--- config.mk ---
export PLATFORM = ihp-sg13g2
export DESIGN_NAME = fetch_unit_flat
export DESIGN_NICKNAME = d
export VERILOG_FILES = /design/src/rtl/fetch_unit_if.sv /design/src/rtl/fetch_unit.sv /design/src/flat_wrapper.sv
export SDC_FILE = /design/constraint.sdc
export NUM_CORES = 1
export LEC_CHECK = 0
export BUFFER_PORTS_ARGS = -buffer_cell sg13g2_buf_2
export CAP_MARGIN = 20
export CORE_MARGIN = 20
export CORE_UTILIZATION = 40
export CTS_CLUSTER_DIAMETER = 100
export DETAILED_ROUTE_END_ITERATION = 6
export PLACE_DENSITY_LB_ADDON = 0.3
export SYNTH_ARGS = -nofsm -noshare
export SYNTH_HDL_FRONTEND = slang
export SYNTH_SLANG_ARGS = --single-unit
--- constraint.sdc ---
create_clock -name clk -period 1.9 [get_ports clk]
set_input_delay 0.285 -clock clk [delete_from_list [all_inputs] [get_ports clk]]
set_output_delay 0.285 -clock clk [all_outputs]
set_load 0.005 [all_outputs]
--- src/rtl/fetch_unit_if.sv ---
// Fetch-stage bundle: redirect in, instruction-memory request/response, and the valid/ok output to the buffer.
// master = fetch unit side, slave = environment side (memory, buffer, redirect source).
// FETCH_ERR_EN adds imem_rsp_err / out_err.
interface fetch_unit_if #(
    parameter int XLEN      = 32,
    parameter int INST_SIZE = 32
);
    logic                 redirect_valid;
    logic [XLEN-1:0]      redirect_pc;
    logic                 imem_req_valid;
    logic [XLEN-1:0]      imem_req_addr;
    logic                 imem_req_ready;
    logic                 imem_rsp_valid;
    logic [INST_SIZE-1:0] imem_rsp_data;
    logic                 out_valid;
    logic [INST_SIZE-1:0] out_inst;
    logic [XLEN-1:0]      out_pc;
    logic                 out_ok;
    logic                 flush_o;
`ifdef FETCH_ERR_EN
    logic                 imem_rsp_err;
    logic                 out_err;

    modport master (
        input  redirect_valid, redirect_pc, imem_req_ready, imem_rsp_valid, imem_rsp_data, imem_rsp_err, out_ok,
        output imem_req_valid, imem_req_addr, out_valid, out_inst, out_pc, out_err, flush_o
    );
    modport slave (
        output redirect_valid, redirect_pc, imem_req_ready, imem_rsp_valid, imem_rsp_data, imem_rsp_err, out_ok,
        input  imem_req_valid, imem_req_addr, out_valid, out_inst, out_pc, out_err, flush_o
    );
`else
    modport master (
        input  redirect_valid, redirect_pc, imem_req_ready, imem_rsp_valid, imem_rsp_data, out_ok,
        output imem_req_valid, imem_req_addr, out_valid, out_inst, out_pc, flush_o
    );
    modport slave (
        output redirect_valid, redirect_pc, imem_req_ready, imem_rsp_valid, imem_rsp_data, out_ok,
        input  imem_req_valid, imem_req_addr, out_valid, out_inst, out_pc, flush_o
    );
`endif
endinterface

--- src/rtl/fetch_unit.sv ---
// Instruction fetch: owns the PC, one imem request in flight, redirect flushes and restarts (FETCH_ERR_EN adds error halt).
// Latency: request cycle -> out_valid two cycles later with a 1-cycle memory; 1 instruction per 2 cycles sustained.
// Backpressure: no new request while out_valid && !out_ok; outputs held stable until accepted.
module fetch_unit #(
    parameter int              XLEN      = 32,
    parameter int              INST_SIZE = 32,
    parameter logic [XLEN-1:0] RESET_PC  = '0
) (
    input  logic         clk,
    input  logic         rst_n,
    fetch_unit_if.master fi
);

    typedef enum logic [1:0] {
        S_REQ  = 2'd0,
        S_WAIT = 2'd1,
        S_DROP = 2'd2
`ifdef FETCH_ERR_EN
        , S_HALT = 2'd3
`endif
    } state_t;

    state_t               state, state_nxt;
    logic [XLEN-1:0]      pc, inflight_pc;
    logic                 out_valid_q;
    logic [INST_SIZE-1:0] out_inst_q;
    logic [XLEN-1:0]      out_pc_q;
    logic                 req_valid_c;
    logic                 req_fire;
    logic                 capture;
    logic                 unused_pc_lsb;

    assign unused_pc_lsb = ^fi.redirect_pc[1:0];
    assign req_fire      = req_valid_c && fi.imem_req_ready;
    assign capture       = (state == S_WAIT) && fi.imem_rsp_valid && !fi.redirect_valid;

    always_ff @(posedge clk or negedge rst_n) begin
        if (!rst_n) state <= S_REQ;
        else        state <= state_nxt;
    end

    always_comb begin
        state_nxt = state;
        case (state)
            S_REQ:  if (req_fire) state_nxt = S_WAIT;
            S_WAIT: begin
                if (fi.redirect_valid)
                    state_nxt = fi.imem_rsp_valid ? S_REQ : S_DROP;
                else if (fi.imem_rsp_valid)
`ifdef FETCH_ERR_EN
                    state_nxt = fi.imem_rsp_err ? S_HALT : S_REQ;
`else
                    state_nxt = S_REQ;
`endif
            end
            // A redirect here does not change anything: the stale response is still owed.
            S_DROP: if (fi.imem_rsp_valid) state_nxt = S_REQ;
`ifdef FETCH_ERR_EN
            S_HALT: if (fi.redirect_valid) state_nxt = S_REQ;
`endif
            default: state_nxt = S_REQ;
        endcase
    end

    // Requests only when the output is empty or draining, so WAIT never finds it occupied.
    always_comb begin
        req_valid_c = 1'b0;
        if (rst_n && state == S_REQ)
            req_valid_c = (!out_valid_q || fi.out_ok) && !fi.redirect_valid;
    end

    always_ff @(posedge clk or negedge rst_n) begin
        if (!rst_n) begin
            pc          <= RESET_PC;
            inflight_pc <= '0;
        end else if (fi.redirect_valid) begin
            pc <= {fi.redirect_pc[XLEN-1:2], 2'b00};
        end else if (req_fire) begin
            inflight_pc <= pc;
            pc          <= pc + XLEN'(4);
        end
    end

    always_ff @(posedge clk or negedge rst_n) begin
        if (!rst_n) begin
            out_valid_q <= 1'b0;
            out_inst_q  <= '0;
            out_pc_q    <= '0;
        end else if (fi.redirect_valid) begin
            out_valid_q <= 1'b0;
        end else if (capture) begin
            out_valid_q <= 1'b1;
            out_inst_q  <= fi.imem_rsp_data;
            out_pc_q    <= inflight_pc;
        end else if (out_valid_q && fi.out_ok) begin
            out_valid_q <= 1'b0;
        end
    end

`ifdef FETCH_ERR_EN
    logic out_err_q;

    always_ff @(posedge clk or negedge rst_n) begin
        if (!rst_n)       out_err_q <= 1'b0;
        else if (capture) out_err_q <= fi.imem_rsp_err;
    end

    assign fi.out_err = out_valid_q && out_err_q;
`endif

    assign fi.imem_req_valid = req_valid_c;
    assign fi.imem_req_addr  = pc;
    assign fi.out_valid      = out_valid_q;
    assign fi.out_inst       = out_inst_q;
    assign fi.out_pc         = out_pc_q;
    assign fi.flush_o        = fi.redirect_valid;

endmodule

--- src/flat_wrapper.sv ---
// flat-port wrapper written by rule: the top's interface ports become plain ports
module fetch_unit_flat 
#(
    parameter int              XLEN      = 32,
    parameter int              INST_SIZE = 32,
    parameter logic [XLEN-1:0] RESET_PC  = '0
)
  (clk, rst_n, fi_redirect_valid, fi_redirect_pc, fi_imem_req_ready, fi_imem_rsp_valid, fi_imem_rsp_data, fi_out_ok, fi_imem_req_valid, fi_imem_req_addr, fi_out_valid, fi_out_inst, fi_out_pc, fi_flush_o);
  fetch_unit_if #(.XLEN(XLEN), .INST_SIZE(INST_SIZE)) fi_i ();
  input  logic clk;
  input  logic rst_n;
  input wire logic [$bits(fi_i.redirect_valid)-1:0] fi_redirect_valid;
  input wire logic [$bits(fi_i.redirect_pc)-1:0] fi_redirect_pc;
  input wire logic [$bits(fi_i.imem_req_ready)-1:0] fi_imem_req_ready;
  input wire logic [$bits(fi_i.imem_rsp_valid)-1:0] fi_imem_rsp_valid;
  input wire logic [$bits(fi_i.imem_rsp_data)-1:0] fi_imem_rsp_data;
  input wire logic [$bits(fi_i.out_ok)-1:0] fi_out_ok;
  output wire logic [$bits(fi_i.imem_req_valid)-1:0] fi_imem_req_valid;
  output wire logic [$bits(fi_i.imem_req_addr)-1:0] fi_imem_req_addr;
  output wire logic [$bits(fi_i.out_valid)-1:0] fi_out_valid;
  output wire logic [$bits(fi_i.out_inst)-1:0] fi_out_inst;
  output wire logic [$bits(fi_i.out_pc)-1:0] fi_out_pc;
  output wire logic [$bits(fi_i.flush_o)-1:0] fi_flush_o;
  assign fi_i.redirect_valid = fi_redirect_valid;
  assign fi_i.redirect_pc = fi_redirect_pc;
  assign fi_i.imem_req_ready = fi_imem_req_ready;
  assign fi_i.imem_rsp_valid = fi_imem_rsp_valid;
  assign fi_i.imem_rsp_data = fi_imem_rsp_data;
  assign fi_i.out_ok = fi_out_ok;
  assign fi_imem_req_valid = fi_i.imem_req_valid;
  assign fi_imem_req_addr = fi_i.imem_req_addr;
  assign fi_out_valid = fi_i.out_valid;
  assign fi_out_inst = fi_i.out_inst;
  assign fi_out_pc = fi_i.out_pc;
  assign fi_flush_o = fi_i.flush_o;
  fetch_unit #(.XLEN(XLEN), .INST_SIZE(INST_SIZE), .RESET_PC(RESET_PC)) u_core (.clk(clk), .rst_n(rst_n), .fi(fi_i));
endmodule
# [After elaboration in Yosys (flattened, before gate mapping)]
# Index checks and enable logic that the tools add are counted.
[totals] reg_bits=131 latch_bits=0 ramBits=0 romBits=0 input_bits=70 out_inout_bits=99 wordCells=36 memories=0
[classes] add_sub_neg=1 mul=0 n_div=0 n_lt_le_gt_ge=0 n_eq_ne=3 shifts=0 mux=11 bitwise=1 n_reduce_logical=14
[op_table] operator="32-bit 2-to-1 mux" n=2
[op_table] operator="32-bit by 3-bit adder with 32-bit output (second input constant)" n=1
[op_table] operator="2-bit 2-to-1 mux" n=4
[op_table] operator="1-bit logical AND" n=6
[op_table] operator="2-bit case mux with 3 select lines" n=1
[op_table] operator="1-bit 2-to-1 mux" n=4
[op_table] operator="2-bit AND reduction" n=2
[op_table] operator="3-bit nonzero test" n=1
[op_table] operator="2-bit by 1-bit == test with 1-bit output (second input constant)" n=1
[op_table] operator="2-bit == test (second input constant)" n=1
[op_table] operator="1-bit logical NOT" n=2
[op_table] operator="2-bit logical NOT" n=1
[op_table] operator="2-bit by 1-bit inequality test with 1-bit output (second input constant)" n=1
[op_table] operator="2-bit nonzero test" n=1
[op_table] operator="1-bit logical OR" n=1
[op_table] operator="1-bit NOT" n=1

# [Longest topological paths before layout]
# Gate-level depths: netlist (run 1).
[depth] depth_word=7 ltp_mapped=9 mapped_depth_nobuf=5

# [Worst setup path before layout (run 1)]
# Ideal clock, no wire load.
[synth_timing] path_type="input-to-reg" startpoint="in fi_redirect_valid" endpoint="reg u_core.pc[29], in the netlist u_core.fi.imem_req_addr[29]" setup_time_ns=0.127 t_arrival_ns=1.113 required_ns=1.773 slack_ns=0.660 stages=7 path_buffers=3 cell_sequence="buf_4 nor2b_1 and4_1 buf_8 buf_1 mux2_1 o21ai_1"
[synth_between] elab_chain_cells=5 elab_cells_between_ends=6 cone_classes="mux: 2; reduce/logical: 4"
[synth_rtl] item="from (decl)" line_no="flat_wrapper.sv:12" text="input wire logic [$bits(fi_i.redirect_valid)-1:0] fi_redirect_valid;"
[synth_rtl] item="1-bit logical NOT" line_no="fetch_unit.sv:69" text="req_valid_c = (!out_valid_q || fi.out_ok) && !fi.redirect_valid;"
[synth_rtl] item="1-bit logical AND" line_no="fetch_unit.sv:69"
[synth_rtl] item="1-bit 2-to-1 mux" line_no="fetch_unit.sv:68" text="if (rst_n && state == S_REQ)"
[synth_rtl] item="1-bit logical AND" line_no="fetch_unit.sv:34" text="assign req_fire = req_valid_c && fi.imem_req_ready;"
[synth_rtl] item="2-bit nonzero test (no source line)"
[synth_rtl] item="to (signal assigned)" line_no="fetch_unit.sv:77" text="pc <= {fi.redirect_pc[XLEN-1:2], 2'b00};"
[synth_rtl] item="to (signal assigned)" line_no="fetch_unit.sv:80" text="pc <= pc + XLEN'(4);"
[synth_rtl] item="to (decl)" line_no="fetch_unit.sv:24" text="logic [XLEN-1:0] pc, inflight_pc;"
# Several ways; a longest one is shown, not always the timed one.
# A chain may end at the register's enable or synchronous reset.

# [Worst setup path after layout (run 1)]
[layout_timing] startpoint="reg u_core.pc[2], in the netlist u_core.fi.imem_req_addr[2]" endpoint="reg u_core.pc[26], in the netlist u_core.fi.imem_req_addr[26]"
[layout_between] elab_chain_cells=3
[layout_rtl] item="32-bit by 3-bit adder with 32-bit output" line_no="fetch_unit.sv:80"
[layout_rtl] item="32-bit 2-to-1 mux" line_no="fetch_unit.sv:78" text="end else if (req_fire) begin"
[layout_rtl] item="32-bit 2-to-1 mux" line_no="fetch_unit.sv:76" text="end else if (fi.redirect_valid) begin"
# Every way passes these cells. The select of a mux whose other input is x is not followed.

==> results.toml, run 1 <==
[status]
status = "complete, but fails checks"
failed_checks = "fanout limit"

[global_route]
grt_pass1_vias = 4529
grtUsageTotal_pct = 7.42
metal3_usage_pct = 12.1
metal2_usage_pct = 18.2
grt_util_metal4_pct = 0.0792
overflow = 0
antenna_found_initial = 0
grt_max_degree = 17
grt_pass1_wl_mm = 32.6
grt_busiest_layer = "Metal2"

[setup_path]
end_kind = "flip-flop"
cp.arrival_ns = 1.88
crit_required_ns = 2.15
crit_fanout = 8
critPathKind = "flip-flop to flip-flop"
setup.worst_path.start_class = "flip-flop"
reg2reg_slack_ns = 0.27

[sta]
drv_fanout = 1
worst_pin_slew_ns = 0.341
period_share_pct = 85.9
hold_violations = 0
setup_viol_count_final = 0
fin_tns_setup_ns = 0
maxSlewViolCount = 0
skew_ns = 0.00398
fin_crit_ns = 1.63
rsz0062_at_grt = "false"
setup_ws_ns = 0.267
max_slew_margin_pct = 86.4
max_freq_ghz = 0.612

[clock_network]
clk_pin_slew_worst_paths_ns = 0.02
cts_max_level = 5
clockBufferDepth = 3
cts_hold_buf = 0
clock-sinks = 125
numCtsBuffers = 49
cts_tree = "built"
cts_root_buffer = "buf_8"
postCtsSetupBuffers = 0
cts_resized = 0
clk_latency_ns = 0.37

[die]
die-width_um = 199
n_tap_cell = 0
die_y_um = 199
core_um2 = 24500
start_util_pct = 41.2
ios = 169
rows = 41
fp.dieArea_um2 = 39600

[routing]
drt-vias-per-instance = 5.97
metal4_length_um = 535
drc_errors = 0
metal3WireLength_mm = 10.2
routedWlPerCell_um = 31.3
num_vias = 4199
wl_metal2_mm = 11.3
drt-total-wl_mm = 22.0
dr.pass1.iters = 5
drt-initial-drc-count = 172
antenna_left = 0

[logic_synthesis]
yosysTopAreaCellShare_pct = 60.5
yosys_warnings = 1
synth_cells = 462
yosysUniqueCellTypes = 31
ys_top_cells_by_area = "dfrbpq_1, mux2_1, o21ai_1, nand2_1, nand4_1"
synth-seq-area-share_pct = 60.5
yosys.area.top_type = "dfrbpq_1"
synth_area_um2 = 10100
synth_seq_cells = 125
syn_avg_cell_area_um2 = 21.9

[job]
maxCapViolations = 0

[power]
power.density_nw_per_um2 = 702
fin_total_pwr_mw = 9.23
leakage_nw = 818
ir_drop_mv = 10.7

[finish]
layout.nets = 772
post-route-util_pct = 53.5
area_growth_pct = 29.9
layout.cells.most_common = "buf_2"
antennaDiodeCount = 0
drive_gt1_share_pct = 30.9
design_area_um2 = 13100
final_cell_mix = "buf_2, dfrbpq_1, mux2_1, buf_1"

[placement]
dpl.hpwl_mm = 16.9
place_area_um2 = 11600
io_buffers = 162
post-place-ws_ns = 0.267
place_congestion = 0.543

[hold_path]
hold_class = "input pin to flip-flop"
area by class of cell:
type,instances,area (um^2)
sequential,125,6120
clock buffer,49,1500
clock inverter,3,16.3
inverter,9,49.0
tie,4,29.0
timing repair buffer,223,1920
fill,1317,11400
multi-input combinational,290,3500
critical path, cell delays in order, from the launching register on:
cell and delay, ns:
dfrbpq_1 0.27, nand3_1 0.20, nor4_2 0.32, buf_1 0.22
nand4_1 0.27, o21ai_1 0.15, a21o_1 0.09
metal layers:
layer	share of wire (%)	vias up
Metal5	0	-
Metal4	2.4	0
Metal3	46	72
Metal2	51	1919
Metal1	-	2208
stage by stage:
step | std cells | hold WS (ns)
3_3_place_gp | 651 | 0.274
2_1_floorplan | 465 | 0.262
4_1_cts | 703 | 0.0443
3_5_place_dp | 651 | 0.276
5_1_grt | 703 | 0.0429
6_report | 703 | 0.0664
power by group:
part / internal [mW] / switching, mW
Sequential: 4.47 / 0.256
Clock: 2.49 / 0.972
Combinational: 0.632 / 0.402
cells in the mapped netlist, drive strengths merged:
cell type  count
dfrbpq       125
mux2          86
nand2         38
o21ai         38
buf           37
nor2          19
nand4         16
nand2b        14
nand3         13
a22oi         12
inv            9
nand3b         9
and3           8
nor2b          7
a21o           6
a21oi          5
nor3           5
and2           3
nor4           3
and4           2
xnor2          2
xor2           2
or2            1
or3            1
tielo          1
registers in the layout (all words and copies together) (netlist names):
signal / flops
u_core.fi.out_inst: 32
u_core.fi.imem_req_addr: 30
u_core.fi.out_pc: 30
u_core.inflight_pc: 30
u_core.state: 2
u_core.fi.out_valid: 1
cells by family after synthesis:
logic type	share of synthesized area [%]
multiplexers	15.4
AO/OA/AOI/OAI	5.90
buffers and inverters	4.77
AND/OR/NAND/NOR	12.7
flip-flops	60.5
other	0.0717
XOR/XNOR	0.574
worst paths after layout:
path | start | to | cells past startpoint
max | u_core.fi.imem_req_addr[2] | u_core.fi.imem_req_addr[26] | 6
max in group asynchronous | rst_n | u_core.fi.out_inst[2] | 5
min reg2reg | u_core.inflight_pc[5] | u_core.inflight_pc[5] | 2
max reg2reg | u_core.fi.imem_req_addr[2] | u_core.fi.imem_req_addr[26] | 6
min | fi_imem_rsp_valid | u_core.state[1] | 2
min in group asynchronous | rst_n | u_core.fi.out_pc[14] | 2
(Power assumes the default switching activity.)
==> run 2: changes to the inputs <==
Settings changed: CORE_ASPECT_RATIO set to 1.5, CORE_MARGIN 20 to not set.
==> run 2 against run 1 <==
- the flow still finishes with violations (fanout limit)
- sequential share of layout area barely moved
- power rose by 0.27%
- sequential power is essentially flat
- first-iteration DRC count rose by 51%
- die area down 4.4%
- critical path type unchanged
- critical endpoint is now u_core.fi.imem_req_addr[31]
==> results.toml, run 2 (same netlist as run 1, synthesis figures left out) <==
[finish]
largest_reg_flops = 32
antennaDiodeCount = 0
final_cell_mix = "buf_2, dfrbpq_1, mux2_1, buf_1"
drive_gt1_share_pct = 31.1
layout.cells.most_common = "buf_2"
area_growth_pct = 29.9
design_area_um2 = 13100
fillers = 1334
layout.nets = 771

[placement]
place_area_um2 = 11600
place_congestion = 0.517
dpl.hpwl_mm = 16.8
io_buffers = 162

[setup_path]
rr_startpoint = "u_core.fi.imem_req_addr[5]"
crit_required_ns = 2.14
crit_path_max_incr_delay_ns = 0.39
setup.worst_path.start_class = "flip-flop"
critPathKind = "flip-flop to flip-flop"
path_cells = "nand3_1 > nor4_2 > buf_2 > nand4_1 > o21ai_1 > nand2b_1"
cp_slowest_cell = "nor4_2"
end_kind = "flip-flop"
crit_fanout = 7
cp.arrival_ns = 1.82
worstSetupStartpoint = "u_core.fi.imem_req_addr[5]"

[status]
status = "complete, but fails checks"
failed_checks = "fanout limit"

[clock_network]
cts_root_buffer = "buf_8"
cts_tree = "built"
clock-sinks = 125
cts_resized = 0
clk_pin_slew_worst_paths_ns = 0.02
clockBufferDepth = 3
postCtsSetupBuffers = 0
cts_hold_buf = 0
numCtsBuffers = 49
cts_max_level = 5
clk_latency_ns = 0.37

[sta]
period_share_pct = 82.9
fin_crit_ns = 1.57
max_freq_ghz = 0.635
worst_pin_slew_ns = 0.466
drv_fanout = 1
max_slew_margin_pct = 81.4
hold_violations = 0
skew_ns = 0.0187
setup_viol_count_final = 0
rsz0062_at_grt = "false"
fin_tns_setup_ns = 0
maxSlewViolCount = 0

[power]
leakage_nw = 843
power.density_nw_per_um2 = 704
ir_drop_mv = 5.76

[routing]
num_vias = 4289
drc_errors = 0
dr.pass1.iters = 4
drt-initial-drc-count = 260
routedWlPerCell_um = 31.1
drt-vias-per-instance = 6.11
antenna_left = 0
drt-total-wl_mm = 21.8

[hold_path]
hold_class = "input pin to flip-flop"
hp-start = "fi_imem_rsp_valid"

[global_route]
overflow = 0
grt_max_degree = 17
grt_pass1_vias = 4483
antenna_found_initial = 0
grt_pass1_wl_mm = 32.6
grtUsageTotal_pct = 7.72

[die]
die-width_um = 165
die_y_um = 230
ios = 169
n_tap_cell = 0
start_util_pct = 40.6
rows = 51
fp.dieArea_um2 = 37900
core_um2 = 24900

[job]
maxCapViolations = 0
## run 2: cell count changes in the layout (fill, tap and decap cells not counted), sizes merged
cell  change
buf       -1
## run 2: final cells by class
type / count / area [um^2] / area share, %
sequential: 125 / 6120 / 46.6
multi-input combinational: 290 / 3500 / 26.7
timing repair buffer: 222 / 1910 / 14.6
clock buffer: 49 / 1500 / 11.4
inverter: 9 / 49.0 / 0.373
tie: 4 / 29.0 / 0.221
clock inverter: 3 / 16.3 / 0.124
## run 2: path summary, 6_finish.rpt
kind	end	slack, ns	depth (start not counted)
setup / recovery	u_core.fi.imem_req_addr[31]	0.33	6
hold / removal	u_core.state[1]	0.07	2
setup reg to reg	u_core.fi.imem_req_addr[31]	0.33	6
hold reg to reg	u_core.inflight_pc[17]	0.28	2
max in group asynchronous	u_core.fi.out_inst[14]	0.83	5
min in group asynchronous	u_core.inflight_pc[16]	0.14	1
## run 2: where the power goes
part	internal (mW)	total, mW	switching (mW)
Sequential	4.47	4.73	0.265
Clock	2.49	3.49	0.993
Combinational	0.631	1.03	0.398
Total	7.59	9.25	1.66
## run 2: stage by stage
stage	hold WS, ns	power (mW)	cells	setup WS (ns)	utilization [%]
floorplan	0.262	5.16	465	0.660	-
global placement	0.274	5.77	650	0.291	46.7
detailed placement	0.278	5.81	650	0.238	46.7
CTS	0.0538	9.32	702	0.274	52.8
global route	0.0393	9.60	702	0.160	52.8
finish	0.0727	9.25	702	0.326	52.8
## run 2: worst max-delay path, delay by kind of cell (launching register included)
| kind | cells | cell delay [ns] |
|---|---|---|
| buffers and inverters | 1 | 0.20 |
| and+or+nand+nor | 4 | 0.89 |
| AOI/OAI and AO/OA | 1 | 0.13 |
| DFF | 1 | 0.24 |
## run 2: per-layer routing
metal / routed length [um] / vias up / track usage [%] / part of all wire [%]
Metal4: 354 / 0 / 0 / 1.6
Metal5: 0 / - / 0 / 0
Metal3: 9540 / 55 / 11.5 / 44
Metal1: - / 2204 / - / -
Metal2: 12000 / 2030 / 20.2 / 55
==> run 3: changes to the inputs <==
Settings changed: ABC_AREA set to 1.
Clock period 1.9 ns to 1.6 ns, I/O delays scaled along.
==> run 3 against run 2 <==
- the flow finishes with violations (fanout limit, setup timing)
- worst hold slack got worse by 0.048 ns
- wire length is 4.1% lower
- sequential share of layout area barely moved
- clock skew down 0.014 ns
- maximum frequency fell by 19%
- setup slack worse by 0.68 ns
- flip-flop and latch count unchanged
- clock power increased by 18%
- highest routed layer unchanged
- critical path depth up 9
==> results.toml, run 3 <==
[status]
status = "complete, but fails checks"
failed_checks = "fanout limit, setup timing"

[clock_network]
cts_root_buffer = "buf_8"
cts_max_level = 5
cts_tree = "built"
clk_latency_ns = 0.36
numCtsBuffers = 49
clk_pin_slew_worst_paths_ns = 0.02
clockBufferDepth = 3
clock-sinks = 125

[finish]
drive_gt1_share_pct = 33.2
post-route-util_pct = 56.3
layout.cells.most_common = "buf_2"
stdcell_count = 741
design_area_um2 = 13200
area_growth_pct = 36.8
fillers = 1240
layout.nets = 809
antennaDiodeCount = 0
ff_latch_area_um2 = 6130
multi_input_area_um2 = 3090
largest_reg_flops = 32
final_cell_mix = "buf_2, dfrbpq_1, buf_1, mux2_1, nand2_1"

[routing]
wl_metal2_mm = 10.7
antenna_left = 0
top_layer_used = "Metal4"
drt-vias-per-instance = 5.64
drc_errors = 0
drt-initial-drc-count = 180
dr.pass1.iters = 4
metal3WireLength_mm = 9.93
routedWlPerCell_um = 28.3
drt-total-wl_mm = 21.0
num_vias = 4178
metal4_length_um = 291

[hold_path]
hold_class = "input pin to flip-flop"

[placement]
post-place-cells = 681
dpl.hpwl_mm = 16.2
io_buffers = 162
place_congestion = 0.529
post-place-ws_ns = -0.381
place_area_um2 = 11600

[sta]
period_share_pct = 122
hold_violations = 0
setup_viol_count_final = 10
fin_crit_ns = 1.95
rsz0062_at_grt = "true"
max_slew_margin_pct = 88.3
maxSlewViolCount = 0
drv_fanout = 1
skew_ns = 0.00451
worst_pin_slew_ns = 0.294
max_freq_ghz = 0.512
setup_ws_ns = -0.353

[global_route]
overflow = 0
grt_pass1_vias = 4573
antenna_found_initial = 0
grtUsageTotal_pct = 7.78
grt_max_degree = 17
grt_pass1_wl_mm = 32.0

[setup_path]
critPathKind = "flip-flop to flip-flop"
setup.worst_path.start_class = "flip-flop"
crit_fanout = 3
path_cells = "nand2_2 > nor3_2 > nand4_1 > nor3_2 > nand4_1 > nor3_2 > nand4_1 > nor3_2 > nand4_1 > nor3_2 > buf_2 > nand3_1 > nand2_1 > nand2_1 > nand2_1"
path_common_cell = "nor3_2"
critPathBufInv = 1
crit_path_max_incr_delay_ns = 0.18
end_kind = "flip-flop"
cp.arrival_ns = 2.19
cp_slowest_cell = "dfrbpq_2"
crit_family = "simple AND/OR/NAND/NOR gates"
crit_required_ns = 1.84

[power]
leakage_nw = 745
fin_total_pwr_mw = 11.0
ir_drop_mv = 9.67
power.density_nw_per_um2 = 836

[logic_synthesis]
synth-seq-area-share_pct = 63.7
yosysTopAreaCellShare_pct = 63.7
yosysUniqueCellTypes = 24
synth.most_common_cell = "dfrbpq_1"
yosys_warnings = 1
synth_cells = 464
ys_top_cells_by_area = "dfrbpq_1, mux2_1, nand2_1, o21ai_1, a22oi_1"
synth_common_cells = "dfrbpq_1, mux2_1, nand2_1"
synth_seq_cells = 125
yosys.area.top_type = "dfrbpq_1"
synth_area_um2 = 9620
synthFlopType = "dfrbpq_1"
syn_avg_cell_area_um2 = 20.7

[die]
n_tap_cell = 0
die-width_um = 162
start_util_pct = 41.1
rows = 49
ios = 169
fp.dieArea_um2 = 36300
die_y_um = 225
core_um2 = 23400

[job]
maxCapViolations = 0
run 3: cell count changes in the layout (fill, tap and decap cells not counted), moves of 12 or more:
cell	before	now
a22oi_1	12	26
mux2_1	85	65
nand2_1	38	59
nand2b_1	14	2
inv_1	12	37
buf_1	56	73
run 3: metal layers:
metal,up-vias,GRT usage (%)
Metal5,-,0
Metal4,0,0
Metal3,40,13.0
Metal2,1908,18.6
Metal1,2230,-
run 3: worst reg2reg max path: stages (launching register included):
cell      delay [ns]
dfrbpq_2        0.18
nand2_2         0.06
nor3_2          0.09
nand4_1         0.16
nor3_2          0.12
nand4_1         0.16
nor3_2          0.11
nand4_1         0.18
nor3_2          0.11
nand4_1         0.16
nor3_2          0.11
buf_2           0.13
nand3_1         0.11
nand2_1         0.06
nand2_1         0.05
nand2_1         0.04
run 3: power breakdown:
| part | total (mW) | internal (mW) | switching (mW) |
|---|---|---|---|
| Clock | 4.13 | 2.97 | 1.16 |
| Combinational | 1.27 | 0.734 | 0.537 |
| Sequential | 5.60 | 5.32 | 0.285 |
| Total | 11.0 | 9.02 | 1.99 |
run 3: per-stage QoR:
step	TNS (ns)	hold WS, ns
floorplan	-6.35	0.268
global placement	-2.32	0.278
detailed placement	-2.87	0.282
CTS	-2.73	0.00521
global route	-4.88	0.0130
finish	-2.83	0.0247
run 3: final cells by class:
cell class / instances / share of cell area [%]
Clock buffer: 50 / 11.5
Timing Repair Buffer: 250 / 16.5
Sequential cell: 125 / 46.6
Clock inverter: 3 / 0.124
Tie cell: 4 / 0.221
Inverter: 37 / 1.60
Multi-Input combinational cell: 272 / 23.5
run 3: worst paths after layout:
check,from,end,slack [ns],depth (start not counted)
max,u_core.fi.imem_req_addr[3],u_core.fi.imem_req_addr[28],-0.35,15
min in group asynchronous,rst_n,u_core.fi.out_inst[22],0.13,1
min reg2reg,u_core.inflight_pc[21],u_core.inflight_pc[21],0.29,2
max in group asynchronous,rst_n,u_core.fi.out_pc[26],0.63,5
max reg2reg,u_core.fi.imem_req_addr[3],u_core.fi.imem_req_addr[28],-0.35,15
min,fi_imem_rsp_valid,u_core.state[1],0.02,2
run 3: timing repair:
action	in CTS	in global routing
resized for setup	3	8
gates cloned	0	0
hold buffers	0	0
setup endpoints to repair	10	14
setup buffers	5	2
pin swaps	2	0
run 3: kinds of logic (layout without fill, tap and decap cells):
group,count (synthesis),count (layout),synth area share (%)
other cells,1,4,0.0755
mux,65,65,12.3
xor+xnor,9,9,1.36
buf+inv,66,340,4.30
flops,125,125,63.7
simple gates,119,119,10.3
compound gates,79,79,7.97
